**src/rtl/ex_mul_div.sv**
```systemverilog
// Iterative 32-bit multiply/divide unit for the EX stage: shift-add multiply, restoring divide, HI/LO registers.
// Optional macro MULDIV_DIVIDE_EN compiles in DIV/DIVU; without it divide ops only pulse illegalOp.
module ex_mul_div (
    input  logic        clock,
    input  logic        reset,
    input  logic        start,
    input  logic [1:0]  op,
    input  logic [31:0] operandS,
    input  logic [31:0] operandT,
    input  logic        writeHi,
    input  logic        writeLo,
    input  logic [31:0] writeValue,
    output logic        busy,
    output logic        done,
    output logic        illegalOp,
    output logic [31:0] hi,
    output logic [31:0] lo
);

    typedef enum logic [1:0] {
        IDLE = 2'd0,
        RUN  = 2'd1,
        DONE = 2'd2
    } state_t;

    state_t      state, state_next;
    logic [5:0]  count;
    logic [31:0] m_q;
    logic [63:0] acc, acc_step, result;
    logic        neg_q;
    logic        accept, last, op_ok;
    logic        s_neg, t_neg;
    logic [31:0] s_mag, t_mag;
    logic [32:0] add_sum;
`ifdef MULDIV_DIVIDE_EN
    logic        div_q, rem_neg_q;
    logic [32:0] rem_shift;
    logic [33:0] sub_diff;
`endif

    // NOTE: every signal written in an always_comb gets a value on every path, so no latch is inferred.
    always_comb begin
`ifdef MULDIV_DIVIDE_EN
        op_ok = 1'b1;
`else
        op_ok = ~op[1];
`endif
        accept = start && (state != RUN) && op_ok;
        last   = (state == RUN) && (count == 6'd31);
        busy   = (state == RUN) || accept;
        done   = (state == DONE);
    end

    always_comb begin
        state_next = state;
        unique case (state)
            IDLE:    if (accept) state_next = RUN;
            RUN:     if (last) state_next = DONE;
            DONE:    state_next = accept ? RUN : IDLE;
            default: state_next = IDLE;
        endcase
    end

    // Signed ops (op[0]==0) run on magnitudes; the sign is restored when the result is written.
    always_comb begin
        s_neg = ~op[0] & operandS[31];
        t_neg = ~op[0] & operandT[31];
        s_mag = s_neg ? (32'd0 - operandS) : operandS;
        t_mag = t_neg ? (32'd0 - operandT) : operandT;
    end

    // acc holds {partial product, multiplier} for multiply and {remainder, quotient} for divide.
    always_comb begin
        add_sum  = {1'b0, acc[63:32]} + {1'b0, (acc[0] ? m_q : 32'd0)};
        acc_step = {add_sum, acc[31:1]};
        result   = neg_q ? (64'd0 - acc_step) : acc_step;
`ifdef MULDIV_DIVIDE_EN
        rem_shift = acc[63:31];
        sub_diff  = {1'b0, rem_shift} - {2'b00, m_q};
        if (div_q) begin
            if (!sub_diff[33])
                acc_step = {sub_diff[31:0], acc[30:0], 1'b1};
            else
                acc_step = {rem_shift[31:0], acc[30:0], 1'b0};
            // A zero divisor leaves the dividend magnitude as remainder, so only the quotient needs forcing.
            result[31:0]  = (m_q == 32'd0) ? 32'hFFFF_FFFF
                          : (neg_q ? (32'd0 - acc_step[31:0]) : acc_step[31:0]);
            result[63:32] = rem_neg_q ? (32'd0 - acc_step[63:32]) : acc_step[63:32];
        end
`endif
    end

    // NOTE: sequential state uses non-blocking assignments so every register samples pre-edge values.
    always_ff @(posedge clock) begin
        if (reset) begin
            state <= IDLE;
            count <= '0;
            m_q   <= '0;
            acc   <= '0;
            neg_q <= 1'b0;
            hi    <= '0;
            lo    <= '0;
`ifdef MULDIV_DIVIDE_EN
            div_q     <= 1'b0;
            rem_neg_q <= 1'b0;
`endif
        end else begin
            state <= state_next;
            if (accept) begin
                count <= '0;
                neg_q <= s_neg ^ t_neg;
`ifdef MULDIV_DIVIDE_EN
                div_q     <= op[1];
                rem_neg_q <= s_neg;
                if (op[1]) begin
                    m_q <= t_mag;
                    acc <= {32'd0, s_mag};
                end else begin
                    m_q <= s_mag;
                    acc <= {32'd0, t_mag};
                end
`else
                m_q <= s_mag;
                acc <= {32'd0, t_mag};
`endif
            end else if (state == RUN) begin
                count <= count + 6'd1;
                acc   <= acc_step;
                if (last) begin
                    hi <= result[63:32];
                    lo <= result[31:0];
                end
            end else begin
                if (writeHi) hi <= writeValue;
                if (writeLo) lo <= writeValue;
            end
        end
    end

`ifdef MULDIV_DIVIDE_EN
    assign illegalOp = 1'b0;
`else
    always_ff @(posedge clock) begin
        if (reset) illegalOp <= 1'b0;
        else       illegalOp <= start && (state != RUN) && op[1];
    end
`endif

endmodule

```
**config.mk**
```make
export PLATFORM = ihp-sg13g2
export DESIGN_NAME = ex_mul_div
export DESIGN_NICKNAME = d
export VERILOG_FILES = /design/src/rtl/ex_mul_div.sv
export SDC_FILE = /design/constraint.sdc
export NUM_CORES = 1
export LEC_CHECK = 0
export BUFFER_PORTS_ARGS = -buffer_cell sg13g2_buf_4
export CORE_ASPECT_RATIO = 0.7
export CORE_MARGIN = 35
export CORE_UTILIZATION = 60
export DETAILED_ROUTE_END_ITERATION = 7
export PLACE_DENSITY = 0.79
export SETUP_SLACK_MARGIN = 0.3
export SYNTH_ARGS = -nofsm -noshare
export SYNTH_HDL_FRONTEND = slang
export SYNTH_SLANG_ARGS = --single-unit
```
**constraint.sdc**
```tcl
create_clock -name clock -period 3.6 [get_ports clock]
set_input_delay 0.54 -clock clock [delete_from_list [all_inputs] [get_ports clock]]
set_output_delay 0.54 -clock clock [all_outputs]
set_load 0.005 [all_outputs]
```
## After elaboration in Yosys (flattened, before gate mapping)

Index checks and enable logic that the tools add are counted.

| word-level totals | value |
|---|---|
| flip-flop bits (word level) | 170 |
| input bits | 103 |

| operators by class | value |
|---|---|
| $add $sub $neg | 5 |
| equality and inequality tests | 6 |
| reduce and logical (&&, ||, !) cells | 13 |
| multiplexer cells | 16 |
| bitwise operators | 6 |

Operators by type and width:

| kind | number |
|---|---|
| $mux W32 | 11 |
| $mux W64 | 1 |
| $sub A1 B32 Y32 const A | 2 |
| $sub A1 B64 Y64 const A | 1 |
| $add A32 B32 Y33 | 1 |
| $add A6 B1 Y6 const B | 1 |
| $eq A6 B5 Y1 const B | 1 |
| $pmux W2 S3 | 1 |
| $reduce_and A3 Y1 | 2 |
| $reduce_bool A2 Y1 | 3 |
| $logic_and A1 B1 Y1 | 4 |
| $mux W2 | 2 |
| $ne A2 B2 Y1 const B | 2 |
| $not A1 Y1 | 3 |
| $and A1 B1 Y1 | 2 |
| $eq A2 B1 Y1 const B | 1 |
| $eq A2 B2 Y1 const B | 1 |
| $logic_not A2 Y1 | 1 |
| $ne A2 B1 Y1 const B | 1 |
| $reduce_and A2 Y1 | 1 |
| $reduce_or A2 Y1 | 1 |
| $logic_or A1 B1 Y1 | 1 |
| $mux W1 | 1 |
| $xor A1 B1 Y1 | 1 |

## Logic depth before layout (Yosys ltp)

Gate-level depths: netlist of run 1.

| depth | value |
|---|---|
| depth in word-level cells | 6 |
| mapped depth | 22 |
| depth with buffers taken out | 13 |

## Worst setup path before layout of run 1

No wires, ideal clock.

| timing | value |
|---|---|
| kind | input to register |
| start point | input operandT[1] |
| end point | register acc[30] |
| stages | 17 |
| path slack | 0.814 ns |
| library setup time | 0.124 ns |
| data required time | 3.476 ns |
| buffers on the path | 4 |
| arrival | 2.663 ns |
| cells stage by stage | or4_1 -> buf_1 -> nor4_1 -> nand3b_1 -> buf_1 -> nor4_2 -> nand4_1 -> buf_2 -> or4_1 -> or4_1 -> buf_2 -> nor4_2 -> and3_1 -> nor2_1 -> xnor2_1 -> a221oi_1 -> nor2_1 |

| on the way | value |
|---|---|
| longest elaborated chain between the ends | 3 |

RTL lines:

| item | line | RTL |
|---|---|---|
| start: declaration | 9 | `input logic [31:0] operandT,` |
| $sub A1 B32 Y32 | 69 | `t_mag = t_neg ? (32'd0 - operandT) : operandT;` |
| $mux W32 | 69 |  |
| $mux W32 | 109 | `if (accept) begin` |
| end signal: assignment | 124 | `acc <= {32'd0, t_mag};` |
| end signal: assignment | 128 | `acc <= acc_step;` |
| end: declaration | 29 | `logic [63:0] acc, acc_step, result;` |

No other way between the ends.
A chain may end at the register's enable or synchronous reset.

## Worst setup path in the final report of run 1

| timing | value |
|---|---|
| start point | register acc[0] |
| end point | register hi[30] |

| on the way | value |
|---|---|
| longest elaborated chain between the ends | 6 |

RTL lines:

| item | line | RTL |
|---|---|---|
| $mux W32 * | 74 | `add_sum = {1'b0, acc[63:32]} + {1'b0, (acc[0] ? m_q : 32'd0)};` |
| $add A32 B32 Y33 * | 74 |  |
| $sub A1 B64 Y64 | 76 | `result = neg_q ? (64'd0 - acc_step) : acc_step;` |
| $mux W64 * | 76 |  |
| $mux W32 * | 129 | `if (last) begin` |
| $mux W32 * | 126 | `end else if (state == RUN) begin` |
| end signal: assignment | 130 | `hi <= result[63:32];` |
| end signal: assignment | 134 | `if (writeHi) hi <= writeValue;` |
| end: declaration | 16 | `output logic [31:0] hi,` |

Every way passes the cells marked *; elsewhere a longest branch is shown, timed or not. The select of a mux whose other input is x is not followed.

==> parameters.txt, run 1 <==
Parameter                              Value

Run status
  Run status    finished with violations
  Violations in the final reports    max-fanout violations

Synth
  Cell with the most instances after synthesis    sg13g2_nand2_1
  Post-Syn Instances    2,093
  Share of cell area taken by muxes after synthesis    0.004135
  Number of synthesized register bits    170
  Ranking of synthesized cells by instance count    sg13g2_nand2_1, sg13g2_nor2_1, sg13g2_buf_1
  Simple-gate area share of the yosys netlist    0.3109
  Fraction of the mapped netlist area in compound gates    0.1743
  Library cell with the largest summed area after synthesis    sg13g2_dfrbpq_1
  Share of the yosys chip area belonging to registers    0.3163
  Portion of synthesized cell area occupied by the leading cell type    0.3163
  Post-synthesis area per instance    12.58 µm²
  Main combinational cell family by area after synthesis    simple AND/OR/NAND/NOR gates
  Number of distinct library cells after synthesis    34
  Fraction of synthesized cell area in xor and xnor cells    0.09041
  Netlist area before placement    26,330 µm²
  Ranking of synthesized cells by area    sg13g2_dfrbpq_1, sg13g2_nand2_1, sg13g2_nor2_1, sg13g2_o21ai_1, sg13g2_a21oi_1
  Commonest register cell after synthesis    sg13g2_dfrbpq_1
  Yosys warning count    1

Pwr
  Power density normalized to cell area    183.4 nW/µm²
  Fraction of power consumed by the clock network    0.356
  Leakage power    940.0 nW
  Part of the power in combinational logic    0.147
  VDD IR-drop max    6934 µV
  Fraction of power consumed by sequential logic    0.497
  Internal portion of total power    0.004369 W
  Switching power summed over all nets    0.001246 W
  Switching portion of total power    0.2219

Drt
  Avg WL per Cell    28.13 µm
  Via-to-Cell Ratio    6.314
  Total length of routed wires    67.69 mm
  Drt pass-1 iters    5
  Initial drt markers    905
  Number of routed nets with antenna violations    0
  Vias post-DR    15,191
  Post-detailed-route DRC marker count    0

Global route
  Vias in the first global route    14,809
  Total Routing Usage GR    0.1088
  Largest net degree at the start of global routing    17
  Antenna violations before repair    0
  Wire length of the first global-routing pass    102.0 mm
  Total overflow reported by the global router    0

STA
  Total setup violations reported at the end of the flow    0
  Final worst path period share    0.8694
  Hold slack    0.3022 ns
  Final worst setup slack    0.4700 ns
  Post-route setup TNS    0 ns
  Final Skew    0.02103 ns
  Clock period minus final worst setup slack    3.130 ns
  Pins over their fanout limit    1
  Headroom to the max-slew limit    0.7482
  RSZ-0062 raised after global routing    no
  Worst Tran Pin Value    0.6313 ns
  Final slew viol count    0
  Achievable frequency    319.5 MHz
  Number of hold-slack violations in the final timing report    0

Worst hold path
  Type of the most critical hold path    flip-flop to flip-flop
  Start point of the worst hold path    lo[4]$_SDFFE_PP0P_

Die
  Die H    245.3 µm
  Die area    78,580 µm²
  Horizontal die dimension    320.4 µm
  Initial Util    0.6190
  Boundary Pins    170
  Total number of placement rows    45
  Placeable core area    42,540 µm²
  Number of tapcells    0

CTS
  CTS tree    built
  Clock net sink count    170
  Source-to-sink clock delay at the later pin of the worst-skew pair    0.39 ns
  Number of H-tree levels    5
  Worst-path clk slew    0.03 ns
  Maximum count of clock buffers along a single path    3
  CTS Buf Count    49
  Root buffer cell    sg13g2_buf_8

Worst setup path
  Timing startpoint of the critical path    acc[0]$_SDFFE_PP0P_
  Crit path required time    3.84 ns
  Crit. End Element    flip-flop
  Startpoint-to-endpoint class of the critical path    flip-flop to flip-flop
  Startpoint of the worst register-to-register path    acc[0]$_SDFFE_PP0P_
  Arrival time reported for the critical path endpoint    3.37 ns
  Crit start category    flip-flop
  Highest net fanout along the worst path    8

Place
  DP Wirelength    55.47 mm
  Buffers added on ports    169
  Setup Slack @ Placement    0.2356 ns
  Gp weighted congestion    0.5210

Final layout
  Final design utilization    0.7199
  Proportion of layout cells with a drive suffix above 1    0.1018
  Post-layout net count    2,501
  Antenna Cells    0
  Synth-to-Final Area Change    16.29%

Job
  Count of maximum capacitance violations    0
[placed cells by master, fill, tap and decap left out, drive strengths merged]
cell type,n
mux2,6
nand2,270
nor2,251
and4,7
and2,49
tiehi,170
and3,19
nor4,32
a21oi,172
nand2b,39
a21o,24
dfrbpq,170
nor2b,26
nand4,27
xnor2,100
inv,63
or3,14
xor2,64
o21ai,178
nand3b,8
nor3,107
or4,14
or2,34
a22oi,50
a221oi,39
buf,417
nand3,56
[path summary, 6_finish.rpt]
kind	to	slack [ns]	cells after the start
min reg2reg	lo[4]$_SDFFE_PP0P_	0.30	2
min	lo[4]$_SDFFE_PP0P_	0.30	2
max	hi[30]$_SDFFE_PP0P_	0.47	19
max reg2reg	hi[30]$_SDFFE_PP0P_	0.47	19
[sequential cells by signal (all words and copies together) (netlist names)]
| register | count |
|---|---|
| acc | 64 |
| count | 6 |
| hi | 32 |
| illegalOp | 1 |
| lo | 32 |
| m_q | 32 |
| neg_q | 1 |
| state | 2 |
[power groups by stage]
| stage | combinational (W) | sequential, W | clock (W) |
|---|---|---|---|
| detailed placement | 0.000796 | 0.00281 | 0 |
| global placement | 0.000775 | 0.00281 | 0 |
| floorplan | 0.000558 | 0.00275 | 0 |
| finish | 0.000826 | 0.00279 | 0.00200 |
| CTS | 0.000803 | 0.00279 | 0.00200 |
| global route | 0.000902 | 0.00280 | 0.00208 |
[through the flow]
step                total power [W]  cells  area (µm²)
finish                     0.005616   2406       30620
global route               0.005788   2406       30620
CTS                        0.005590   2396       30510
detailed placement         0.003608   2336       28940
global placement           0.003582   2336       28940
floorplan                  0.003311   2262       27560
[layer usage]
metal / share of wire / vias to the layer above / GRT usage / wire (µm)
Metal5: 0.0021 / - / 0 / 141
Metal4: 0.055 / 18 / 0.002062 / 3707
Metal3: 0.46 / 666 / 0.1861 / 31310
Metal2: 0.48 / 6929 / 0.2530 / 32530
Metal1: - / 7578 / - / -
[worst max-delay path: stages, from the launching register on]
cell and delay, ns:
sg13g2_dfrbpq_1 0.21, sg13g2_buf_2 0.14, sg13g2_buf_2 0.14, sg13g2_buf_2 0.14
sg13g2_buf_2 0.14, sg13g2_buf_1 0.17, sg13g2_buf_1 0.18, sg13g2_buf_1 0.16
sg13g2_nand2_1 0.11, sg13g2_o21ai_1 0.12, sg13g2_a221oi_1 0.18, sg13g2_nand2_1 0.12
sg13g2_or3_1 0.11, sg13g2_nand4_1 0.10, sg13g2_buf_2 0.12, sg13g2_nor4_2 0.20
sg13g2_nand4_1 0.21, sg13g2_o21ai_1 0.19, sg13g2_xor2_1 0.10, sg13g2_a221oi_1 0.13
[cell type report]
cell class | instances | area (µm²)
sequential | 170 | 8328
clock inverter | 10 | 54.43
fill | 1976 | 11920
inverter | 53 | 288.5
timing repair buffer | 368 | 3921
multi-input combinational | 1586 | 15290
clock buffer | 49 | 1504
tie | 170 | 1234
[timing repair]
action	in CTS	in global routing
pin swaps	1	8
setup buffers	1	10
resized for setup	0	7
hold buffers	0	0
setup endpoints to repair	2	10
[logic make-up after synthesis]
group,after synthesis
buffers and inverters,336
and+or+nand+nor,953
AOI/OAI and AO/OA,463
muxes,6
xor gates and xnor gates,164
DFF,170
other,1
(Power assumes the default switching activity.)
==> run 2, diff against run 1 <==
- CELL_PAD_IN_SITES_DETAIL_PLACEMENT: unset -> 0
- CELL_PAD_IN_SITES_GLOBAL_PLACEMENT: unset -> 1
- CORE_UTILIZATION: 60 -> 47
- PLACE_DENSITY: 0.79 -> 0.81
==> run 2 against run 1 <==
Against the previous run:
- the flow still finishes with violations (max-fanout violations)
- clock power rose by 38%
- final cell count shrank 0.33%
- first-iteration DRC count decreased by 14%
- cell area grew 2.1%
- die area grew 20%
- combinational power shrank 0.5%
- worst setup slack lost 0.031 ns
- routed wire length grew 3.2%
- sequential power about the same
- critical path type unchanged
- critical endpoint unchanged
- largest cell class unchanged
- highest routed layer unchanged
==> parameters.txt, run 2 (synthesis results as in run 1) <==
Parameter                              Value

Run status
  Run status    finished with violations
  Violations in the final reports    max-fanout violations

STA
  Worst Tran Pin Value    0.7106 ns (+0.07929 ns)
  Pins over their fanout limit    1 (unchanged)
  Post-route setup TNS    0 ns (unchanged)
  RSZ-0062 raised after global routing    no
  Achievable frequency    316.4 MHz (-0.97%)
  Hold slack    0.2977 ns (-0.004528 ns)
  Number of hold-slack violations in the final timing report    0 (unchanged)
  Total setup violations reported at the end of the flow    0 (unchanged)
  Clock period minus final worst setup slack    3.161 ns (+0.03060 ns)
  Final worst setup slack    0.4394 ns (-0.03060 ns)
  Final slew viol count    0 (unchanged)
  Final worst path period share    0.8779 (+0.008501)
  Final Skew    0.03299 ns (+0.01196 ns)
  Headroom to the max-slew limit    0.7166 (-0.03162)

Worst setup path
  Highest net fanout along the worst path    8 (unchanged)
  Crit start category    flip-flop
  Crit. End Element    flip-flop
  Capturing point of the worst reg2reg path    hi[30]$_SDFFE_PP0P_
  Top cell family by delay on the critical path    simple AND/OR/NAND/NOR gates
  Count of buffer and inverter cells on the critical path    3 (-5)
  Startpoint-to-endpoint class of the critical path    flip-flop to flip-flop
  Setup slack, reg-to-reg    0.44 ns (-0.03 ns)
  R2R cell count    16 (-3)
  Crit path required time    3.77 ns (-0.07 ns)
  Worst stage delay on the critical path    0.27 ns (+0.06 ns)
  Arrival time reported for the critical path endpoint    3.33 ns (-0.04 ns)
  Series of cell instances along the critical path    buf_1 > and2_1 > xor2_1 > and4_1 > a21oi_1 > o21ai_1 > xnor2_1 > nor4_1 > nand4_1 > buf_2 > nor4_2 > nand4_1 > buf_2 > o21ai_1 > xor2_1 > a221oi_1
  Slowest cell on crit path    sg13g2_dfrbpq_1
  Startpoint of the worst register-to-register path    acc[0]$_SDFFE_PP0P_

Die
  Die area    94,590 µm² (+20%)
  Initial Util    0.4831 (-0.1359)
  Horizontal die dimension    352.9 µm (+10%)
  Total number of placement rows    51 (+13%)
  Die H    268.0 µm (+9.3%)
  Number of tapcells    0 (unchanged)
  Placeable core area    54,500 µm² (+28%)
  Boundary Pins    170 (unchanged)

Final layout
  Max FFs per register    64 (unchanged)
  Synth-to-Final Area Change    18.68%
  Largest register by flop count    acc
  Area taken by multi-input logic gates    15,270 µm² (-0.15%)
  Proportion of layout cells with a drive suffix above 1    0.09883 (-0.002996)
  Post-layout net count    2,493 (-0.32%)
  Leading cell type in the layout, fill and taps excluded    sg13g2_nand2_1
  Fillers    3,110 (+57%)
  Antenna Cells    0 (unchanged)
  Register area    8328 µm² (unchanged)
  Leading cell types in the layout, fill and taps excluded    sg13g2_nand2_1, sg13g2_nor2_1, sg13g2_buf_1

Drt
  Routed wl Metal3    34.90 mm (+11%)
  Sum of routed wire segments on Metal2    33.29 mm (+2.3%)
  Via-to-Cell Ratio    6.075 (-3.8%)
  Number of routed nets with antenna violations    0 (unchanged)
  Total length of routed wires    69.84 mm (+3.2%)
  Post-detailed-route DRC marker count    0 (unchanged)
  Avg WL per Cell    29.12 µm (+3.5%)
  Drt pass-1 iters    5 (unchanged)
  Vias post-DR    14,568 (-4.1%)
  Initial drt markers    777 (-14%)
  Metal4 routed wirelength    1.617 mm (-56%)

Global route
  Total Routing Usage GR    0.09375 (-0.01505)
  Largest net degree at the start of global routing    17 (unchanged)
  Total overflow reported by the global router    0 (unchanged)
  Wire length of the first global-routing pass    104.4 mm (+2.4%)
  Antenna violations before repair    0 (unchanged)
  Vias in the first global route    15,010 (+1.4%)

CTS
  CTS Buf Count    49 (unchanged)
  Source-to-sink clock delay at the later pin of the worst-skew pair    0.31 ns (-0.08 ns)
  Worst-path clk slew    0.02 ns (about the same)
  Number of H-tree levels    5 (unchanged)
  CTS tree    built
  Maximum count of clock buffers along a single path    3 (unchanged)
  Clock net sink count    170 (unchanged)
  Root buffer cell    sg13g2_buf_16
  Post-cts hold buffer count    0 (unchanged)

Place
  Gp weighted congestion    0.5294 (+1.6%)
  Setup Slack @ Placement    0.3315 ns (+0.09592 ns)
  Buffers added on ports    169 (unchanged)
  DP Wirelength    58.60 mm (+5.6%)

Worst hold path
  Worst hold path cell count    2 (unchanged)
  Type of the most critical hold path    flip-flop to flip-flop
  Worst Hold Endpoint    lo[5]$_SDFFE_PP0P_
  Start point of the worst hold path    lo[5]$_SDFFE_PP0P_

Pwr
  Leakage power    1621 nW (+72%)
  VDD IR-drop max    10,320 µV (+49%)
  Power density normalized to cell area    204.2 nW/µm² (+11%)

Job
  Count of maximum capacitance violations    0 (unchanged)
-- run 2: layout make-up --
cell class / count / share of cell area
tie: 170 / 0.03948
multi-input combinational: 1586 / 0.4886
inverter: 53 / 0.009231
sequential: 170 / 0.2665
clock buffer: 49 / 0.07112
timing repair buffer: 360 / 0.1234
clock inverter: 10 / 0.001742
-- run 2: layer usage --
layer / vias up / global-route usage / share of wire
Metal2: 6697 / 0.2047 / 0.48
Metal3: 310 / 0.1725 / 0.50
Metal1: 7555 / - / -
Metal4: 6 / 0.0003081 / 0.023
Metal5: - / 0 / 0.00042
-- run 2: how the worst max path moves through the flow --
| stage | to | cells after the start | slack (ns) | start |
|---|---|---|---|---|
| 3_3_place_gp | acc[30]$_SDFFE_PP0P_ | 14 | 0.43 | operandT[1] |
| 6_report | hi[30]$_SDFFE_PP0P_ | 16 | 0.44 | acc[0]$_SDFFE_PP0P_ |
| 3_5_place_dp | hi[30]$_SDFFE_PP0P_ | 14 | 0.33 | acc[0]$_SDFFE_PP0P_ |
| 4_1_cts | hi[30]$_SDFFE_PP0P_ | 14 | 0.34 | acc[0]$_SDFFE_PP0P_ |
| 2_1_floorplan | acc[30]$_SDFFE_PP0P_ | 17 | 0.81 | operandT[1] |
| 5_1_grt | hi[30]$_SDFFE_PP0P_ | 15 | 0.28 | acc[0]$_SDFFE_PP0P_ |
-- run 2: worst register-to-register path, stage delays in order, from the launching register on --
cell             delay, ns
sg13g2_dfrbpq_1       0.27
sg13g2_buf_1          0.20
sg13g2_and2_1         0.19
sg13g2_xor2_1         0.19
sg13g2_and4_1         0.20
sg13g2_a21oi_1        0.23
sg13g2_o21ai_1        0.22
sg13g2_xnor2_1        0.19
sg13g2_nor4_1         0.25
sg13g2_nand4_1        0.13
sg13g2_buf_2          0.13
sg13g2_nor4_2         0.22
sg13g2_nand4_1        0.14
sg13g2_buf_2          0.13
sg13g2_o21ai_1        0.13
sg13g2_xor2_1         0.10
sg13g2_a221oi_1       0.13
-- run 2: power breakdown --
part | internal, W | switching [W] | total (W)
Combinational | 0.000332 | 0.000490 | 0.000822
Clock | 0.00198 | 0.000781 | 0.00276
Sequential | 0.00271 | 0.0000852 | 0.00280
Total | 0.00502 | 0.00136 | 0.00638
-- run 2: stage by stage --
| stage | utilization | cell area [µm²] | instances | total power, W |
|---|---|---|---|---|
| floorplan | - | 27560 | 2262 | 0.003311 |
| global placement | 0.5305 | 28920 | 2333 | 0.003606 |
| detailed placement | 0.5305 | 28920 | 2333 | 0.003621 |
| CTS | 0.5723 | 31190 | 2392 | 0.006374 |
| global route | 0.5734 | 31250 | 2398 | 0.006585 |
| finish | 0.5734 | 31250 | 2398 | 0.006380 |
-- run 2: repair_timing --
item / 4_1_cts / 5_1_grt
setup buffers: 0 / 6
gates resized for setup: 0 / 1
setup endpoints to repair: 0 / 4
==> run 3, diff against run 2 <==
- CORE_MARGIN: 35 -> unset
- CTS_CLUSTER_SIZE: unset -> 4
- PLACE_DENSITY: 0.81 -> 0.86
==> run 3 against run 2 <==
Against the previous run:
- the run still ends with max-fanout violations unresolved
- combinational power down 0.6%
- clock power about the same
- via count up 2.2%
- sequential power about the same
- routed wire length down 3.5%
- critical endpoint unchanged
- largest power group unchanged
- highest routed layer unchanged
==> parameters.txt, run 3 (synthesis results as in run 1) <==
Parameter                              Value

Global route
  Total overflow reported by the global router    0 (unchanged)
  Wire length of the first global-routing pass    103.0 mm (-1.3%)
  Antenna violations before repair    0 (unchanged)
  Vias in the first global route    15,137 (+0.85%)
  Largest net degree at the start of global routing    17 (unchanged)
  Total Routing Usage GR    0.1175 (+0.02370)

CTS
  Worst-path clk slew    0.02 ns (about the same)
  Number of H-tree levels    5 (unchanged)
  CTS Buf Count    49 (unchanged)
  Maximum count of clock buffers along a single path    3 (unchanged)
  CTS tree    built
  Root buffer cell    sg13g2_buf_16
  Source-to-sink clock delay at the later pin of the worst-skew pair    0.30 ns (about the same)
  Post-cts hold buffer count    0 (unchanged)
  Clock net sink count    170 (unchanged)

Drt
  Drt pass-1 iters    5 (unchanged)
  Number of routed nets with antenna violations    0 (unchanged)
  Sum of routed wire segments on Metal2    31.53 mm (-5.3%)
  Initial drt markers    780 (+0.39%)
  Vias post-DR    14,885 (+2.2%)
  Metal4 routed wirelength    2.427 mm (+50%)
  Routed wl Metal3    33.35 mm (-4.4%)
  Via-to-Cell Ratio    6.184 (+1.8%)
  Post-detailed-route DRC marker count    0 (unchanged)
  Uppermost layer routed    Metal5
  Total length of routed wires    67.39 mm (-3.5%)
  Avg WL per Cell    28.00 µm (-3.9%)

Worst setup path
  Slowest cell on crit path    sg13g2_or3_1
  Crit. End Element    flip-flop
  Highest net fanout along the worst path    8 (unchanged)
  CP most frequent cell    sg13g2_buf_1
  Worst stage delay on the critical path    0.23 ns (-0.04 ns)
  Crit path required time    3.75 ns (-0.02 ns)
  Series of cell instances along the critical path    buf_1 > buf_1 > buf_2 > buf_2 > o21ai_1 > nand3_1 > nand3_1 > a22oi_1 > and3_1 > a221oi_1 > buf_1 > buf_1 > or3_1 > and2_1 > a221oi_1 > nand4_1 > buf_2 > o21ai_1 > xor2_1 > a221oi_1
  Startpoint-to-endpoint class of the critical path    flip-flop to flip-flop
  Arrival time reported for the critical path endpoint    3.26 ns (-0.07 ns)
  Crit start category    flip-flop

Final layout
  Antenna Cells    0 (unchanged)
  Leading cell types in the layout, fill and taps excluded    sg13g2_nand2_1, sg13g2_nor2_1, sg13g2_buf_1
  Synth-to-Final Area Change    19.09%
  Leading cell type in the layout, fill and taps excluded    sg13g2_nand2_1
  Largest register by flop count    acc
  Final design utilization    0.5652 (-0.008141)
  Post-layout net count    2,502 (+0.36%)
  Fillers    3,163 (+1.7%)
  Proportion of layout cells with a drive suffix above 1    0.1034 (+0.004616)
  Max FFs per register    64 (unchanged)
  Cell area after layout    31,360 µm² (+0.34%)
  Layout Cells excl Fill    2,407 (+0.38%)

Place
  DP Wirelength    54.96 mm (-6.2%)
  Placed cells    2,329 (-0.17%)
  Total placed instance area    28,890 µm² (about the same)
  Gp weighted congestion    0.5283 (-0.21%)
  Buffers added on ports    169 (unchanged)

STA
  Total setup violations reported at the end of the flow    0 (unchanged)
  Worst Tran Pin Value    0.6538 ns (-0.05684 ns)
  Number of hold-slack violations in the final timing report    0 (unchanged)
  Pins over their fanout limit    1 (unchanged)
  Headroom to the max-slew limit    0.7393 (+0.02267)
  Final slew viol count    0 (unchanged)
  Achievable frequency    321.4 MHz (+1.6%)
  Post-route setup TNS    0 ns (unchanged)
  Clock period minus final worst setup slack    3.112 ns (-0.04878 ns)
  Final worst path period share    0.8644 (-0.01355)
  Final Skew    0.02399 ns (-0.008995 ns)
  RSZ-0062 raised after global routing    no

Run status
  Violations in the final reports    max-fanout violations
  Run status    finished with violations

Die
  Horizontal die dimension    317.9 µm (-9.9%)
  Die area    74,080 µm² (-22%)
  Boundary Pins    170 (unchanged)
  Number of tapcells    0 (unchanged)
  Placeable core area    55,480 µm² (+1.8%)
  Initial Util    0.4747 (-0.008485)
  Die H    233.0 µm (-13%)
  Total number of placement rows    52 (+2.0%)

Pwr
  Overall power consumption    0.006388 W (+0.11%)
  Power density normalized to cell area    203.7 nW/µm² (-0.23%)
  Leakage power    1677 nW (+3.4%)
  VDD IR-drop max    3290 µV (-68%)

Job
  Count of maximum capacitance violations    0 (unchanged)

Worst hold path
  Type of the most critical hold path    flip-flop to flip-flop
[run 3: final cells by class]
| class | count | area (µm²) | share of cell area |
|---|---|---|---|
| Clock buffer | 49 | 2223 | 0.07088 |
| Clock inverter | 10 | 54.43 | 0.001736 |
| Inverter | 53 | 288.5 | 0.009200 |
| Multi-Input combinational cell | 1586 | 15300 | 0.4878 |
| Sequential cell | 170 | 8328 | 0.2656 |
| Tie cell | 170 | 1234 | 0.03934 |
| Timing Repair Buffer | 369 | 3935 | 0.1255 |
[run 3: repair_timing]
action,4_1_cts,5_1_grt
setup endpoints to repair,1,9
pin swaps,1,11
resized for setup,0,7
endpoints found under the hold margin,0,0
gates cloned,0,0
setup buffers,1,18
[run 3: per-layer routing]
| metal | vias up | global-route usage |
|---|---|---|
| Metal1 | 7584 | - |
| Metal2 | 6858 | 0.2629 |
| Metal3 | 431 | 0.2097 |
| Metal4 | 12 | 0.001686 |
| Metal5 | - | 0 |
[run 3: worst paths after layout]
check                                    startpoint                  end  slack, ns  depth (start not counted)
worst max-delay path            acc[0]$_SDFFE_PP0P_  hi[30]$_SDFFE_PP0P_       0.49                         20
worst min-delay path            lo[23]$_SDFFE_PP0P_  lo[23]$_SDFFE_PP0P_       0.30                          2
worst max register to register  acc[0]$_SDFFE_PP0P_  hi[30]$_SDFFE_PP0P_       0.49                         20
worst min register to register  lo[23]$_SDFFE_PP0P_  lo[23]$_SDFFE_PP0P_       0.30                          2
[run 3: power by group]
part	switching [W]	total, W	internal, W
logic	0.000482	0.000817	0.000335
clock network	0.000788	0.00277	0.00198
registers	0.0000901	0.00280	0.00271
[run 3: critical path, delay by kind of cell (launching register included)]
family / cells / cell delay, ns
compound gates: 6 / 0.75
simple gates: 6 / 0.86
flops: 1 / 0.18
xor+xnor: 1 / 0.12
buf+inv: 7 / 1.04
[run 3: through the flow]
step | hold slack (ns) | setup WS, ns
floorplan | 0.2810 | 0.8135
global placement | 0.2904 | 0.3845
detailed placement | 0.2979 | 0.2627
CTS | 0.3040 | 0.3098
global route | 0.3181 | 0.2913
finish | 0.3013 | 0.4882
